==> src/rtl/mod_n_updown_counter_pkg.sv <==
// Shared constants and helpers for the modulo-N counter family.
// Used by the single-stage counter and by cascades built from it (BCD digits, mod-60 timers).
package mod_n_updown_counter_pkg;

   localparam logic DIR_UP   = 1'b1;
   localparam logic DIR_DOWN = 1'b0;

   // Terminal value of a modulo-m counter: the last state before wrapping.
   function automatic int unsigned term_of(input int unsigned modulus);
      return modulus - 1;
   endfunction

endpackage

==> src/rtl/mod_n_updown_counter_if.sv <==
// Control and status bundle for one counter stage.
// The master drives the controls; the counter stage is the slave.
interface mod_n_updown_counter_if #(
   parameter int unsigned WIDTH = 4
);
   logic             en;
   logic             up;
   logic             load;
   logic [WIDTH-1:0] load_val;
   logic             preset;
   logic [WIDTH-1:0] count;
   logic             tc;
   logic             wrapped;

   modport master (
      output en, up, load, load_val, preset,
      input  count, tc, wrapped
   );

   modport slave (
      input  en, up, load, load_val, preset,
      output count, tc, wrapped
   );
endinterface

==> src/rtl/mod_n_updown_counter_next.sv <==
// Combinational next-count and wrap-flag logic for a modulo-N up/down step.
// Out-of-range counts recover to 0 (up) or MODULUS-1 (down) without flagging a wrap.
module mod_n_updown_counter_next
   import mod_n_updown_counter_pkg::*;
#(
   parameter int unsigned WIDTH   = 4,
   parameter int unsigned MODULUS = 10
) (
   input  logic [WIDTH-1:0] count,
   input  logic             up,
   output logic [WIDTH-1:0] next,
   output logic             wrap
);
   // One extra bit so MODULUS == 2**WIDTH compares correctly.
   localparam logic [WIDTH:0] TERM = (WIDTH+1)'(term_of(MODULUS));

   logic [WIDTH:0] c_ext;
   logic [WIDTH:0] nxt_ext;

   assign c_ext = {1'b0, count};

   always_comb begin
      nxt_ext = '0;
      wrap    = 1'b0;
      if (up == DIR_UP) begin
         if (c_ext >= TERM) begin
            nxt_ext = '0;
            wrap    = (c_ext == TERM);
         end else begin
            nxt_ext = c_ext + 1'b1;
         end
      end else begin
         if (c_ext == '0) begin
            nxt_ext = TERM;
            wrap    = 1'b1;
         end else if (c_ext > TERM) begin
            nxt_ext = TERM;
         end else begin
            nxt_ext = c_ext - 1'b1;
         end
      end
   end

   assign next = WIDTH'(nxt_ext);

endmodule

==> src/rtl/mod_n_updown_counter.sv <==
// Modulo-N up/down counter with load, preset, combinational carry/borrow (tc) and a wrap pulse.
// Stages chain by feeding one stage's tc into the next stage's en.
module mod_n_updown_counter
   import mod_n_updown_counter_pkg::*;
#(
   parameter int unsigned WIDTH   = 4,
   parameter int unsigned MODULUS = 10
) (
   input  logic                  clk,
   input  logic                  clear,
   mod_n_updown_counter_if.slave bus
);
   localparam logic [WIDTH:0]   TERM_EXT = (WIDTH+1)'(term_of(MODULUS));
   localparam logic [WIDTH:0]   MOD_EXT  = (WIDTH+1)'(MODULUS);
   localparam logic [WIDTH-1:0] TERM     = WIDTH'(TERM_EXT);

   logic [WIDTH-1:0] count_q;
   logic             wrapped_q;
   logic [WIDTH-1:0] step_val;
   logic             step_wrap;

   mod_n_updown_counter_next #(
      .WIDTH   (WIDTH),
      .MODULUS (MODULUS)
   ) u_next (
      .count (count_q),
      .up    (bus.up),
      .next  (step_val),
      .wrap  (step_wrap)
   );

   always_ff @(posedge clk or negedge clear) begin
      if (!clear) begin
         count_q   <= '0;
         wrapped_q <= 1'b0;
      end else if (bus.load) begin
         count_q   <= ({1'b0, bus.load_val} >= MOD_EXT) ? TERM : bus.load_val;
         wrapped_q <= 1'b0;
      end else if (bus.preset) begin
         count_q   <= TERM;
         wrapped_q <= 1'b0;
      end else if (bus.en) begin
         count_q   <= step_val;
         wrapped_q <= step_wrap;
      end else begin
         wrapped_q <= 1'b0;
      end
   end

   // Carry/borrow is combinational so the next stage steps on the same edge.
   assign bus.tc = clear & bus.en &
                   ((bus.up & ({1'b0, count_q} == TERM_EXT)) |
                    (~bus.up & (count_q == '0)));

   assign bus.count   = count_q;
   assign bus.wrapped = wrapped_q;

endmodule
==> src/flat_wrapper.sv <==
// flat-port wrapper written by rule: the top's interface ports become plain ports
module mod_n_updown_counter_flat import mod_n_updown_counter_pkg::*;
#(
   parameter int unsigned WIDTH   = 4,
   parameter int unsigned MODULUS = 10
)
  (clk, clear, bus_en, bus_up, bus_load, bus_load_val, bus_preset, bus_count, bus_tc, bus_wrapped);
  mod_n_updown_counter_if #(.WIDTH(WIDTH)) bus_i ();
  input  logic clk;
  input  logic clear;
  input wire logic [$bits(bus_i.en)-1:0] bus_en;
  input wire logic [$bits(bus_i.up)-1:0] bus_up;
  input wire logic [$bits(bus_i.load)-1:0] bus_load;
  input wire logic [$bits(bus_i.load_val)-1:0] bus_load_val;
  input wire logic [$bits(bus_i.preset)-1:0] bus_preset;
  output wire logic [$bits(bus_i.count)-1:0] bus_count;
  output wire logic [$bits(bus_i.tc)-1:0] bus_tc;
  output wire logic [$bits(bus_i.wrapped)-1:0] bus_wrapped;
  assign bus_i.en = bus_en;
  assign bus_i.up = bus_up;
  assign bus_i.load = bus_load;
  assign bus_i.load_val = bus_load_val;
  assign bus_i.preset = bus_preset;
  assign bus_count = bus_i.count;
  assign bus_tc = bus_i.tc;
  assign bus_wrapped = bus_i.wrapped;
  mod_n_updown_counter #(.WIDTH(WIDTH), .MODULUS(MODULUS)) u_core (.clk(clk), .clear(clear), .bus(bus_i));
endmodule
==> config.mk <==
export PLATFORM = asap7
export DESIGN_NAME = mod_n_updown_counter_flat
export DESIGN_NICKNAME = d
export VERILOG_FILES = /design/src/rtl/mod_n_updown_counter_pkg.sv /design/src/rtl/mod_n_updown_counter_if.sv /design/src/rtl/mod_n_updown_counter_next.sv /design/src/rtl/mod_n_updown_counter.sv /design/src/flat_wrapper.sv
export SDC_FILE = /design/constraint.sdc
export NUM_CORES = 1
export LEC_CHECK = 0
export BUFFER_PORTS_ARGS = -buffer_cell BUFx4_ASAP7_75t_R
export CORE_AREA = 1 1 5.1 5.3
export CORNER = BC
export CTS_BUF_LIST = BUFx4_ASAP7_75t_R
export DETAILED_ROUTE_END_ITERATION = 6
export DIE_AREA = 0 0 6.1 6.3
export GPL_ROUTABILITY_DRIVEN = 0
export PLACE_DENSITY = 0.84
export SLEW_MARGIN = 20
export SYNTH_ARGS = -nofsm -noshare
export SYNTH_HDL_FRONTEND = slang
export SYNTH_SLANG_ARGS = --single-unit
==> constraint.sdc <==
# times in ps, capacitances in fF
create_clock -name clk -period 150 [get_ports clk]
set_clock_uncertainty 5 [all_clocks]
set_input_delay 7.5 -clock clk [delete_from_list [all_inputs] [get_ports clk]]
set_output_delay 7.5 -clock clk [all_outputs]
set_load 5 [all_outputs]
* Word level (Yosys, flattened, before mapping)
Index checks and enable logic that the tools add are counted.
Operators by class: $add $sub $neg 2, multipliers 0, div/mod/pow operators 0, $lt $le $gt $ge 3, eq/ne operators 1, shift operators 0, multiplexer cells 14, bitwise logic cells 6, reductions and logical operators 3
Operators with widths (number):
- 2-to-1 mux 4 bit | 8
- >= comparator 4 bit (second input constant) | 2
- 2-to-1 mux 1 bit | 6
- zero test 5 bit | 1
- adder 4 x 1 -> 4 bit (second input constant) | 1
- bitwise AND 1 bit | 4
- == test 4 bit (second input constant) | 1
- greater-than comparator 4 bit (second input constant) | 1
- zero test 4 bit | 1
- subtractor 4 x 1 -> 4 bit (second input constant) | 1
- nonzero test 3 bit | 1
- inverter 1 bit | 1
- bitwise OR 1 bit | 1
Word-level totals: register bits after elaboration 5, latch bits 0, memory bits (writable) 0, ROM bits 0, input port bits 10, output and inout port bits 6, logic and storage cells 31, memories 0

* Logic depth before layout (Yosys ltp)
Gate-level depths: netlist of run 1.
depth in word-level cells 7, depth in mapped cells 5, mapped depth without buffers 4

* Modules after synthesis
A second synthesis of run 1 with hierarchy kept.
Unflattened totals: cell total of the unflattened synthesis 67, area, all modules 7.567 um^2
Modules (own cells, without submodules):
- mod_n_updown_counter | instances 1, cells an instance 35, area an instance 4.432 um^2, sequential area each 1.895 um^2
- mod_n_updown_counter_next | instances 1, cells an instance 32, area an instance 3.135 um^2, sequential area each 0.000 um^2

* Worst setup path after synthesis of run 1
No wires, ideal clock.
kind reg-to-reg, start point register u_core.count_q[2] (netlist: u_core.bus.count[2]), end point register u_core.count_q[0] (netlist: u_core.bus.count[0]), setup time 14.7 ps, data arrival time 139.5 ps, data required time 130.3 ps, slack -9.2 ps, stages on the path, launching flop included 5, buffers on the path 0, period minus slack after synthesis 159.2 ps, cells stage by stage DFFASRHQNx1 INVx1 OA211x2 AO221x1 AO22x2
On the way: longest elaborated chain between the ends 7, elaborated cells on any way between the ends 10, those cells by class order compare (2); mux (7); reduce/logical (1)
Ends and longest elaborated chain:
- start: declaration | line mod_n_updown_counter.sv:17 | logic [WIDTH-1:0] count_q;
- start signal: assignment | line mod_n_updown_counter.sv:37 | count_q <= ({1'b0, bus.load_val} >= MOD_EXT) ? TERM : bus.load_val;
- start signal: assignment | line mod_n_updown_counter.sv:43 | count_q <= step_val;
- greater-than comparator 4 bit | line mod_n_updown_counter_next.sv:36 | end else if (c_ext > TERM) begin
- 2-to-1 mux 4 bit | line mod_n_updown_counter_next.sv:36
- 2-to-1 mux 4 bit | line mod_n_updown_counter_next.sv:33 | if (c_ext == '0) begin
- 2-to-1 mux 4 bit * | line mod_n_updown_counter_next.sv:25 | if (up == DIR_UP) begin
- 2-to-1 mux 4 bit * | line mod_n_updown_counter.sv:42 | end else if (bus.en) begin
- 2-to-1 mux 4 bit * | line mod_n_updown_counter.sv:39 | end else if (bus.preset) begin
- 2-to-1 mux 4 bit * | line mod_n_updown_counter.sv:36 | end else if (bus.load) begin
Every way passes the cells marked *; elsewhere a longest branch is shown, timed or not. The select of a mux whose other input is x is not followed. A chain may end at the register's enable or synchronous reset.

* Worst setup path after layout of run 1
start point register u_core.count_q[3] (netlist: u_core.bus.count[3]), end point output bus_tc
On the way: longest elaborated chain between the ends 4, elaborated cells on any way between the ends 6, those cells by class eq/ne (1); bitwise (4); reduce/logical (1)
Ends and longest elaborated chain:
- == test 4 bit or zero test 4 bit (tied branches) | line mod_n_updown_counter.sv:52, mod_n_updown_counter.sv:53
- bitwise AND 1 bit (on tied branches) | line mod_n_updown_counter.sv:52, mod_n_updown_counter.sv:53
- bitwise OR 1 bit * | line mod_n_updown_counter.sv:52 | ((bus.up & ({1'b0, count_q} == TERM_EXT)) |
- bitwise AND 1 bit * | line mod_n_updown_counter.sv:51 | assign bus.tc = clear & bus.en &
- end: declaration | line flat_wrapper.sv:17 | output wire logic [$bits(bus_i.tc)-1:0] bus_tc;
Every way passes the cells marked *; elsewhere a longest branch is shown, timed or not.

==> metrics, run 1 <==
run status=finished, violations left; failing checks=setup timing; PwrDens=21640 mW/mm^2; CTS tree=built; final count of pins violating max slew=0; TritonCTS Sinks=5; Area Growth Syn to Fin=68.72%; Hold Crit Class=in2reg; placed cell area=10.76 sq um; H-tree levels=1; share of layout cells above drive strength 1=0.6505; Finished Cell Area=12.82 sq um; ratio of final minimum period to clock period=1.196; most common cell after layout, fill and taps aside=BUFx4; Static Leak=0.008284 uW; Total GRT Usage=0.07223; Worst-path clk slew=9 ps; nets=114; Longest Clk Path Bufs=2; Critical Path AT=167 ps; most frequent cells in the layout=BUFx4, BUFx3, BUFx6f; library cells used by synthesis=27; Fmax achieved=5574 MHz; worst-path fanout max=3; largest net degree at the start of global routing=8; setup slack after layout=-29.40 ps; #FFs+latches synth=5; Starting Density=0.4631; # rows=15; final WL=208 um; Max-slew headroom=0.8756; routed via count=770; Final HPWL DP=139.8 um; number of global-route vias before repair=734; I/O Pins=16; mean cell area of the mapped netlist=0.1245 sq um; post-route antenna net violation count=0; unrepaired setup endpoints after global routing=yes; post-layout minimum cycle time=179.4 ps; chip height=6.300 um; Pre-antenna DRT Iters=2; Port Buffers=15; global-route wire length before repair=331 um; cell area after synthesis=7.596 sq um; Startpoint Class=flop; Crit Path Class=reg2out; # DRC=0; Worst-Margin Slew=39.80 ps; total gr overflow=0; register area share after synthesis=0.2495; worst hold margin=1.293 ps; CORE AREA=16.40 sq um; antenna cell count=0; CP required=138 ps; Mapped Cells=61; area of the die=38.43 sq um; MaxCap Viol Count=0; Clk Latency, worst-skew pair=34 ps; Setup-failing EPs final=7; initial drt markers=16; Routed WL per cell=1.564 um; setup TNS=-80.61 ps; worst vdd ir=7.341 mV; Setup crit end kind=primary output; die width=6.100 um; Via density=5.789; CTS root buffer=BUFx4; CTS Buf Count=3; Yosys warning count=1; Hold Vio Cnt, Final=0; R2R Setup Slk=-16 ps
==> registers in the layout (all words and copies together), names as in the netlist <==
signal              flops
u_core.bus.wrapped      1
u_core.bus.count        4
==> cell usage after synthesis <==
master       count  area share
BUFx6f           4       0.077
OA33x2           1       0.019
AND4x1           2       0.027
AO21x1           2       0.023
DFFASRHQNx1      5        0.25
AOI211x1         1       0.023
AO221x1          1       0.019
AO31x2           1       0.031
AND2x2           7       0.081
AO21x2           1       0.013
AND3x1           3       0.035
AO32x1           2       0.031
NAND2x1          1       0.012
OAI21x1          2       0.031
OR3x1            3       0.035
OA22x2           1       0.019
OA211x2          4       0.061
AOI21x1          1       0.015
NOR2x1           4       0.046
TIEHIx1          1      0.0058
OA21x2           2       0.027
NOR3x1           1       0.021
AO22x2           1       0.019
OR2x2            1       0.012
INVx2            1      0.0077
INVx1            7       0.040
XOR2x2           1       0.021
==> critical path: stages, from the launching register on <==
cell	delay [ps]
DFFASRHQNx1	48
BUFx3	20
AND3x1	12
OA211x2	24
AND2x4	16
BUFx6f	13
==> worst paths after layout <==
check,startpoint,end,cells after the start
max,u_core.bus.count[3],bus_tc,5
max in group asynchronous,clear,u_core.bus.wrapped,4
min,bus_en,u_core.bus.count[1],2
max reg2reg,u_core.bus.count[0],u_core.bus.count[2],6
min in group asynchronous,clear,u_core.bus.count[1],4
min reg2reg,u_core.bus.count[3],u_core.bus.count[3],3
==> cell families after synthesis <==
group	synth area share
buf+inv	0.1248
compound gates	0.3321
other cells	0.005758
simple gates	0.2668
xor+xnor	0.02111
flops	0.2495
==> layer usage <==
metal,up-vias,global-route usage,part of all wire,wire length (um)
M6,0,0,0,0
M5,0,0.04461,0.058,12
M4,14,0.02638,0.11,22
M3,64,0.1489,0.52,108
M1,296,-,-,-
M7,-,0,0,0
M2,396,0.1320,0.30,63
==> per-stage QoR <==
step | setup slack [ps] | std cells | utilization | power (uW)
2_1_floorplan | -1.474 | 65 | - | 126.1
3_3_place_gp | -6.514 | 118 | 0.6560 | 161.0
3_5_place_dp | -8.401 | 118 | 0.6560 | 161.7
4_1_cts | -28.29 | 132 | 0.7689 | 272.0
5_1_grt | -33.38 | 133 | 0.7813 | 284.6
6_report | -29.40 | 133 | 0.7813 | 277.4
==> area by class of cell <==
type | instances | area (sq um)
fill | 90 | 3.587
timing repair buffer | 38 | 4.082
clock buffer | 4 | 0.4082
sequential | 5 | 1.895
tap | 30 | 0.8748
inverter | 8 | 0.4520
multi-input combinational | 43 | 4.884
tie | 5 | 0.2187
==> report_power, final <==
| group | total (uW) | switching [uW] | internal [uW] |
|---|---|---|---|
| registers | 46.9 | 3.36 | 43.5 |
| logic | 146 | 62.0 | 83.6 |
| clock network | 84.8 | 21.9 | 62.9 |
| total | 277 | 87.3 | 190 |
==> timing repair <==
item | CTS | global route
pin swaps | 9 | 4
hold buffers | 4 | 0
gates resized for setup | 17 | 2
setup buffers | 6 | 1
hold endpoints to repair | 6 | 0
endpoints found under the setup margin | 7 | 7
(Power assumes the default switching activity.)
==> inputs of run 2 (changes only) <==
Settings changed: GPL_TIMING_DRIVEN set to 0, MAX_ROUTING_LAYER set to M5.
==> run 2 against run 1 <==
The flow still finishes with violations (setup timing). Worst setup slack gained 3.4 ps. Global-route usage rose by 1.0 points. Sequential share of layout area rose by 1.3 points. Critical path type unchanged. Critical endpoint unchanged.
==> metrics, run 2 (synthesized netlist as in run 1, its figures left out) <==
global-route wire length before repair=301 um (-9.1%); die width=6.100 um (unchanged); # DRC=0 (unchanged); antenna cell count=0 (unchanged); crit path capture=bus_tc; Sw Ratio=0.3231 (+0.008387); Crit Path Class=reg2out; # rows=15 (unchanged); max reg flops=4 (unchanged); total gr overflow=0 (unchanged); setup TNS=-81.95 ps (-1.344 ps); most frequent cells in the layout=BUFx4, BUFx6f, AND2x2, BUFx3; RR Startpoint=u_core.bus.count[0]; switching pwr=82.73 uW (-5.2%); failing checks=setup timing; nets=105 (-7.9%); Max-slew headroom=0.8880 (+0.01240); Hold Crit Class=in2reg; reg2reg end=u_core.bus.count[2]; Pre-antenna DRT Iters=2 (unchanged); Worst-Margin Slew=35.83 ps (-3.967 ps); chip height=6.300 um (unchanged); share of layout cells above drive strength 1=0.6170 (-0.03346); Setup crit end kind=primary output; CTS root buffer=BUFx4; run status=finished, violations left; Clk network pwr share=0.328 (+0.022); number of global-route vias before repair=734 (unchanged); post-layout minimum cycle time=176.0 ps (-3.438 ps); Static Leak=0.007235 uW (-13%); Reg2Reg Depth=6 (unchanged); MaxCap Viol Count=0 (unchanged); area of the die=38.43 sq um (unchanged); Setup-failing EPs final=5 (-2); initial drt markers=3 (-13); post-place setup slack=-8.916 ps (-0.5152 ps); Int Pwr=173.3 uW (-8.8%); CORE AREA=16.40 sq um (unchanged); H-tree levels=1 (unchanged); largest net degree at the start of global routing=10 (+2); worst vdd ir=7.907 mV (+7.7%); post-route antenna net violation count=0 (unchanged); Worst-path clk slew=8 ps (about the same); power share of the combinational group=0.490 (-0.035); Startpoint Class=flop; Starting Density=0.4631 (unchanged); routed via count=714 (-7.3%); CTS Buf Count=3 (unchanged); Port Buffers=14 (-1); Area Growth Syn to Fin=55.47%; CP required=138 ps (about the same); Fmax achieved=5683 MHz (+2.0%); Total GRT Usage=0.08269 (+0.01046); setup slack after layout=-25.96 ps (+3.438 ps); I/O Pins=16 (unchanged); worst-path fanout max=3 (unchanged); Clk Latency, worst-skew pair=34 ps (about the same); Critical Path AT=163 ps (-3 ps); final count of pins violating max slew=0 (unchanged); worst setup path start=u_core.bus.count[0]; Via density=5.758 (-0.54%); R2R Setup Slk=-20 ps (-4 ps); unrepaired setup endpoints after global routing=yes; PwrDens=21680 mW/mm^2 (+0.17%); Reg power frac=0.181 (+0.012); Longest Clk Path Bufs=2 (unchanged); Hold Vio Cnt, Final=0 (unchanged); Final HPWL DP=121.7 um (-13%); ratio of final minimum period to clock period=1.173 (-0.02292); final WL=179 um (-14%); TritonCTS Sinks=5 (unchanged); Routed WL per cell=1.444 um (-7.7%); CTS tree=built; most common cell after layout, fill and taps aside=BUFx4
[run 2: area by class of cell]
cell class	count	area, sq um
buffer	3	0.4374
clock buffer	4	0.4082
fill	79	4.593
inverter	8	0.4957
multi-input combinational	43	4.884
sequential	5	1.895
tap	30	0.8748
tie	5	0.2187
timing repair buffer	26	2.595
[run 2: repair_timing]
action | in CTS | in global routing
hold buffers | 4 | 0
setup buffers | 9 | 1
pin swaps | 5 | 3
gates resized for setup | 12 | 3
setup endpoints to repair | 5 | 7
hold endpoints to repair | 6 | 0
[run 2: critical path, cell delays in order, from the launching register on]
cell         delay, ps
DFFASRHQNx1         42
BUFx6f              18
INVx4                5
AND3x1              16
OA211x2             21
AND2x4              14
BUFx6f              13
[run 2: metal layers]
metal	up-vias	GRT usage	wire, um	part of all wire
M1	278	-	-	-
M2	377	0.1236	58	0.32
M3	47	0.1302	97	0.54
M4	12	0.01491	12	0.067
M5	0	0.04026	10	0.056
M6	0	-	0	0
M7	-	-	0	0
[run 2: worst min path at each step]
stage                                      to  slack (ps)  startpoint  cells after the start
after global routing      u_core.bus.count[1]           1      bus_en                      2
after global placement    u_core.bus.count[3]           3       clear                      1
after detailed placement  u_core.bus.count[3]           3       clear                      1
after CTS                  u_core.bus.wrapped         0.6    bus_load                      3
after floorplan           u_core.bus.count[0]         -14       clear                      0
final                      u_core.bus.wrapped         0.9    bus_load                      3
[run 2: power by group through the flow]
stage,Clock [uW],Sequential [uW],Combinational (uW)
after floorplan,0,47.8,78.4
after global placement,0,48.3,102
after detailed placement,0,48.4,102
after CTS,84.1,46.2,126
after global routing,86.3,46.7,129
final,84.1,46.4,126
[run 2: stage by stage]
| stage | power [uW] | hold slack [ps] | utilization | cell area, sq um | cells |
|---|---|---|---|---|---|
| after floorplan | 126.1 | -14.40 | - | 7.829 | 65 |
| after CTS | 256.2 | 0.6144 | 0.7244 | 11.88 | 125 |
| after global placement | 150.4 | 3.340 | 0.6178 | 10.13 | 109 |
| final | 256.1 | 0.8831 | 0.7200 | 11.81 | 124 |
| after global routing | 262.5 | 1.360 | 0.7200 | 11.81 | 124 |
| after detailed placement | 150.9 | 3.343 | 0.6178 | 10.13 | 109 |
==> inputs of run 3 (changes only) <==
Settings changed: ABC_AREA set to 1, CORE_AREA 1 1 5.1 5.3 to unset, CORE_UTILIZATION set to 49, DIE_AREA 0 0 6.1 6.3 to unset, PLACE_DENSITY 0.84 to 0.87.
==> run 3 against run 2 <==
The flow still finishes with violations (setup timing). Count of clock-buffer cells in the layout unchanged. Routed wire length increased by 2.2%. Maximum frequency increased by 2.4%. Register-to-register slack improved by 9 ps. Utilization increased by 8.4 points. Critical endpoint unchanged.
==> metrics, run 3 <==
Max-slew headroom=0.8872 (about the same); most frequent cells in the layout=BUFx4, BUFx6f, NOR2x1; Reg2Reg Depth=7 (+1); unrepaired setup endpoints after global routing=yes; Mapped Cells=71 (+16%); TritonCTS Sinks=5 (unchanged); final count of pins violating max slew=0 (unchanged); top cells by area, synth=DFFASRHQNx1, AOI21x1, OAI21x1; Pre-antenna DRT Iters=3 (+1); CP required=138 ps (about the same); worst vdd ir=8.274 mV (+4.6%); I/O Pins=16 (unchanged); H-tree levels=1 (unchanged); #FFs+latches synth=5 (unchanged); Slowest cell on crit path=DFFASRHQNx1; critical path, cell by cell=BUFx6f > AND2x4 > AO21x1 > AND4x1 > BUFx6f; Starting Density=0.5035 (+0.04041); CORE AREA=16.62 sq um (+1.3%); register area share after synthesis=0.2265 (-0.02304); Worst Hold End=u_core.bus.wrapped; # rows=15 (unchanged); Setup-failing EPs final=8 (+3); Post-synth top cells=NOR2x1, AOI21x1, INVx1, OAI21x1, NAND2x1; wire length on M4=21 um (+75%); failing checks=setup timing; Routed WL per cell=1.289 um (-11%); Filler cells=71 (-10%); Yosys warning count=1 (unchanged); run status=finished, violations left; Static Leak=0.008064 uW (+11%); share of layout cells above drive strength 1=0.4643 (-0.1527); chip height=6.132 um (-2.7%); PwrDens=22310 mW/mm^2 (+2.9%); initial drt markers=8 (+5); wl on M2=59 um (+1.7%); post-place setup slack=5.232 ps (+14.15 ps); CTS tree=built; Fmax achieved=5820 MHz (+2.4%); # DRC=0 (unchanged); ratio of final minimum period to clock period=1.146 (-0.02754); Worst-Margin Slew=36.11 ps (+0.2733 ps); Crit path top cell by count=BUFx6f; routed via count=715 (+0.14%); area of the die=37.60 sq um (-2.2%); Multi-input gate area=5.365 sq um (+9.9%); slowest stage delay, CP=41 ps (about the same); Critical Path AT=159 ps (-4 ps); cell area after synthesis=8.369 sq um (+10%); R2R Setup Slk=-11 ps (+9 ps); CTS Buf Count=3 (unchanged); hold path depth=3 (unchanged); Total GRT Usage=0.08881 (+0.006119); post-route antenna net violation count=0 (unchanged); Async SR Flop Fraction=1.000 (unchanged); Area Growth Syn to Fin=59.58%; setup slack after layout=-21.83 ps (+4.131 ps); Setup crit end kind=primary output; Clk Latency, worst-skew pair=34 ps (about the same); worst-path fanout max=3 (unchanged); mean cell area of the mapped netlist=0.1179 sq um (-5.3%); top cell type by total area after synthesis=DFFASRHQNx1; final WL=183 um (+2.2%); largest net degree at the start of global routing=7 (-3); ys flop type=DFFASRHQNx1; global-route wire length before repair=301 um (unchanged); cell with the most instances after synthesis=NOR2x1; reg2reg end=u_core.bus.count[1]; area fraction of the dominant cell type after synthesis=0.2265 (-0.02304); CP bufs+invs=2 (-1); Hold Crit Start=bus_preset; CTS root buffer=BUFx4; Hold Crit Class=in2reg; die width=6.132 um (+0.52%); Via density=5.035 (-13%); max reg flops=4 (unchanged); library cells used by synthesis=20 (-26%); antenna cell count=0 (unchanged); total gr overflow=0 (unchanged); Longest Clk Path Bufs=2 (unchanged); most common cell after layout, fill and taps aside=BUFx4; post-layout minimum cycle time=171.8 ps (-4.131 ps); MaxCap Viol Count=0 (unchanged); CP delay by family, top=flip-flops; Final HPWL DP=124.9 um (+2.6%); Crit Path Class=reg2out; FF+latch area=1.895 sq um (unchanged); Hold Vio Cnt, Final=0 (unchanged); Port Buffers=15 (+1); M3 wire len=98 um (+1.0%); Worst-path clk slew=8 ps (about the same); nets=123 (+17%); number of global-route vias before repair=685 (-6.7%); RR Startpoint=u_core.bus.count[1]; Startpoint Class=flop; Core Util, Final=0.8035 (+0.08351)
==> run 3: how the worst max path moves through the flow <==
stage / end / cells past startpoint / slack, ps / startpoint
2_1_floorplan: u_core.bus.count[3] / 6 / 15 / u_core.bus.count[3]
3_3_place_gp: bus_tc / 5 / 5 / u_core.bus.count[0]
3_5_place_dp: bus_tc / 5 / 5 / u_core.bus.count[0]
4_1_cts: bus_tc / 5 / -22 / u_core.bus.count[1]
5_1_grt: bus_tc / 5 / -26 / u_core.bus.count[1]
6_report: bus_tc / 5 / -22 / u_core.bus.count[1]
==> run 3: final cells by class <==
type	count	share of cell area
multi-input cells	49	0.4017
repair buffers	33	0.2467
flip-flops and latches	5	0.1419
well taps	30	0.06550
inverters	12	0.05349
plain buffers	4	0.04367
clock buffers	4	0.03057
tie cells	5	0.01638
==> run 3: cells by family (layout without fill, tap and decap cells) <==
group | count (synthesis) | after routing | synth area share
flip-flops | 5 | 5 | 0.2265
buffers and inverters | 16 | 53 | 0.1411
XOR/XNOR | 1 | 1 | 0.01916
AND/OR/NAND/NOR | 27 | 27 | 0.3258
AO/OA/AOI/OAI | 21 | 21 | 0.2822
other | 1 | 5 | 0.005226
==> run 3: per-stage QoR <==
stage	setup TNS (ps)	instances	total power, uW	hold slack (ps)	cell area [sq um]
final	-57.98	142	298.0	0.7990	13.36
after global routing	-87.92	142	306.3	1.353	13.36
after CTS	-36.57	137	282.6	0.4229	12.74
after detailed placement	0	120	175.9	3.305	10.95
after global placement	0	120	175.1	3.119	10.95
after floorplan	0	75	147.4	-14.40	8.544
==> run 3: worst min-delay path, stage by stage <==
cell and delay (ps):
BUFx4 15, NOR2x2 11, AND4x2 16
==> run 3: repair_timing <==
action                                 4_1_cts  5_1_grt
setup buffers                                5        5
setup endpoints to repair                    1        7
gates resized for setup                     14        7
pin swaps                                    3        3
cloned                                       0        0
endpoints found under the hold margin        9        0
hold buffers                                 8        0
==> run 3: where the power goes <==
| part | leakage (uW) | internal (uW) | total (uW) | switching, uW |
|---|---|---|---|---|
| clock network | 0.000304 | 62.9 | 83.4 | 20.5 |
| logic | 0.00719 | 79.6 | 167 | 87.2 |
| registers | 0.000567 | 45.0 | 47.8 | 2.74 |
==> run 3: metal layers <==
metal,global-route usage,vias to the layer above,share of wire
M1,-,299,-
M2,0.1349,370,0.32
M3,0.1502,41,0.54
M4,0.03664,5,0.11
M5,0.007282,0,0.022
M6,-,0,0
M7,-,-,0
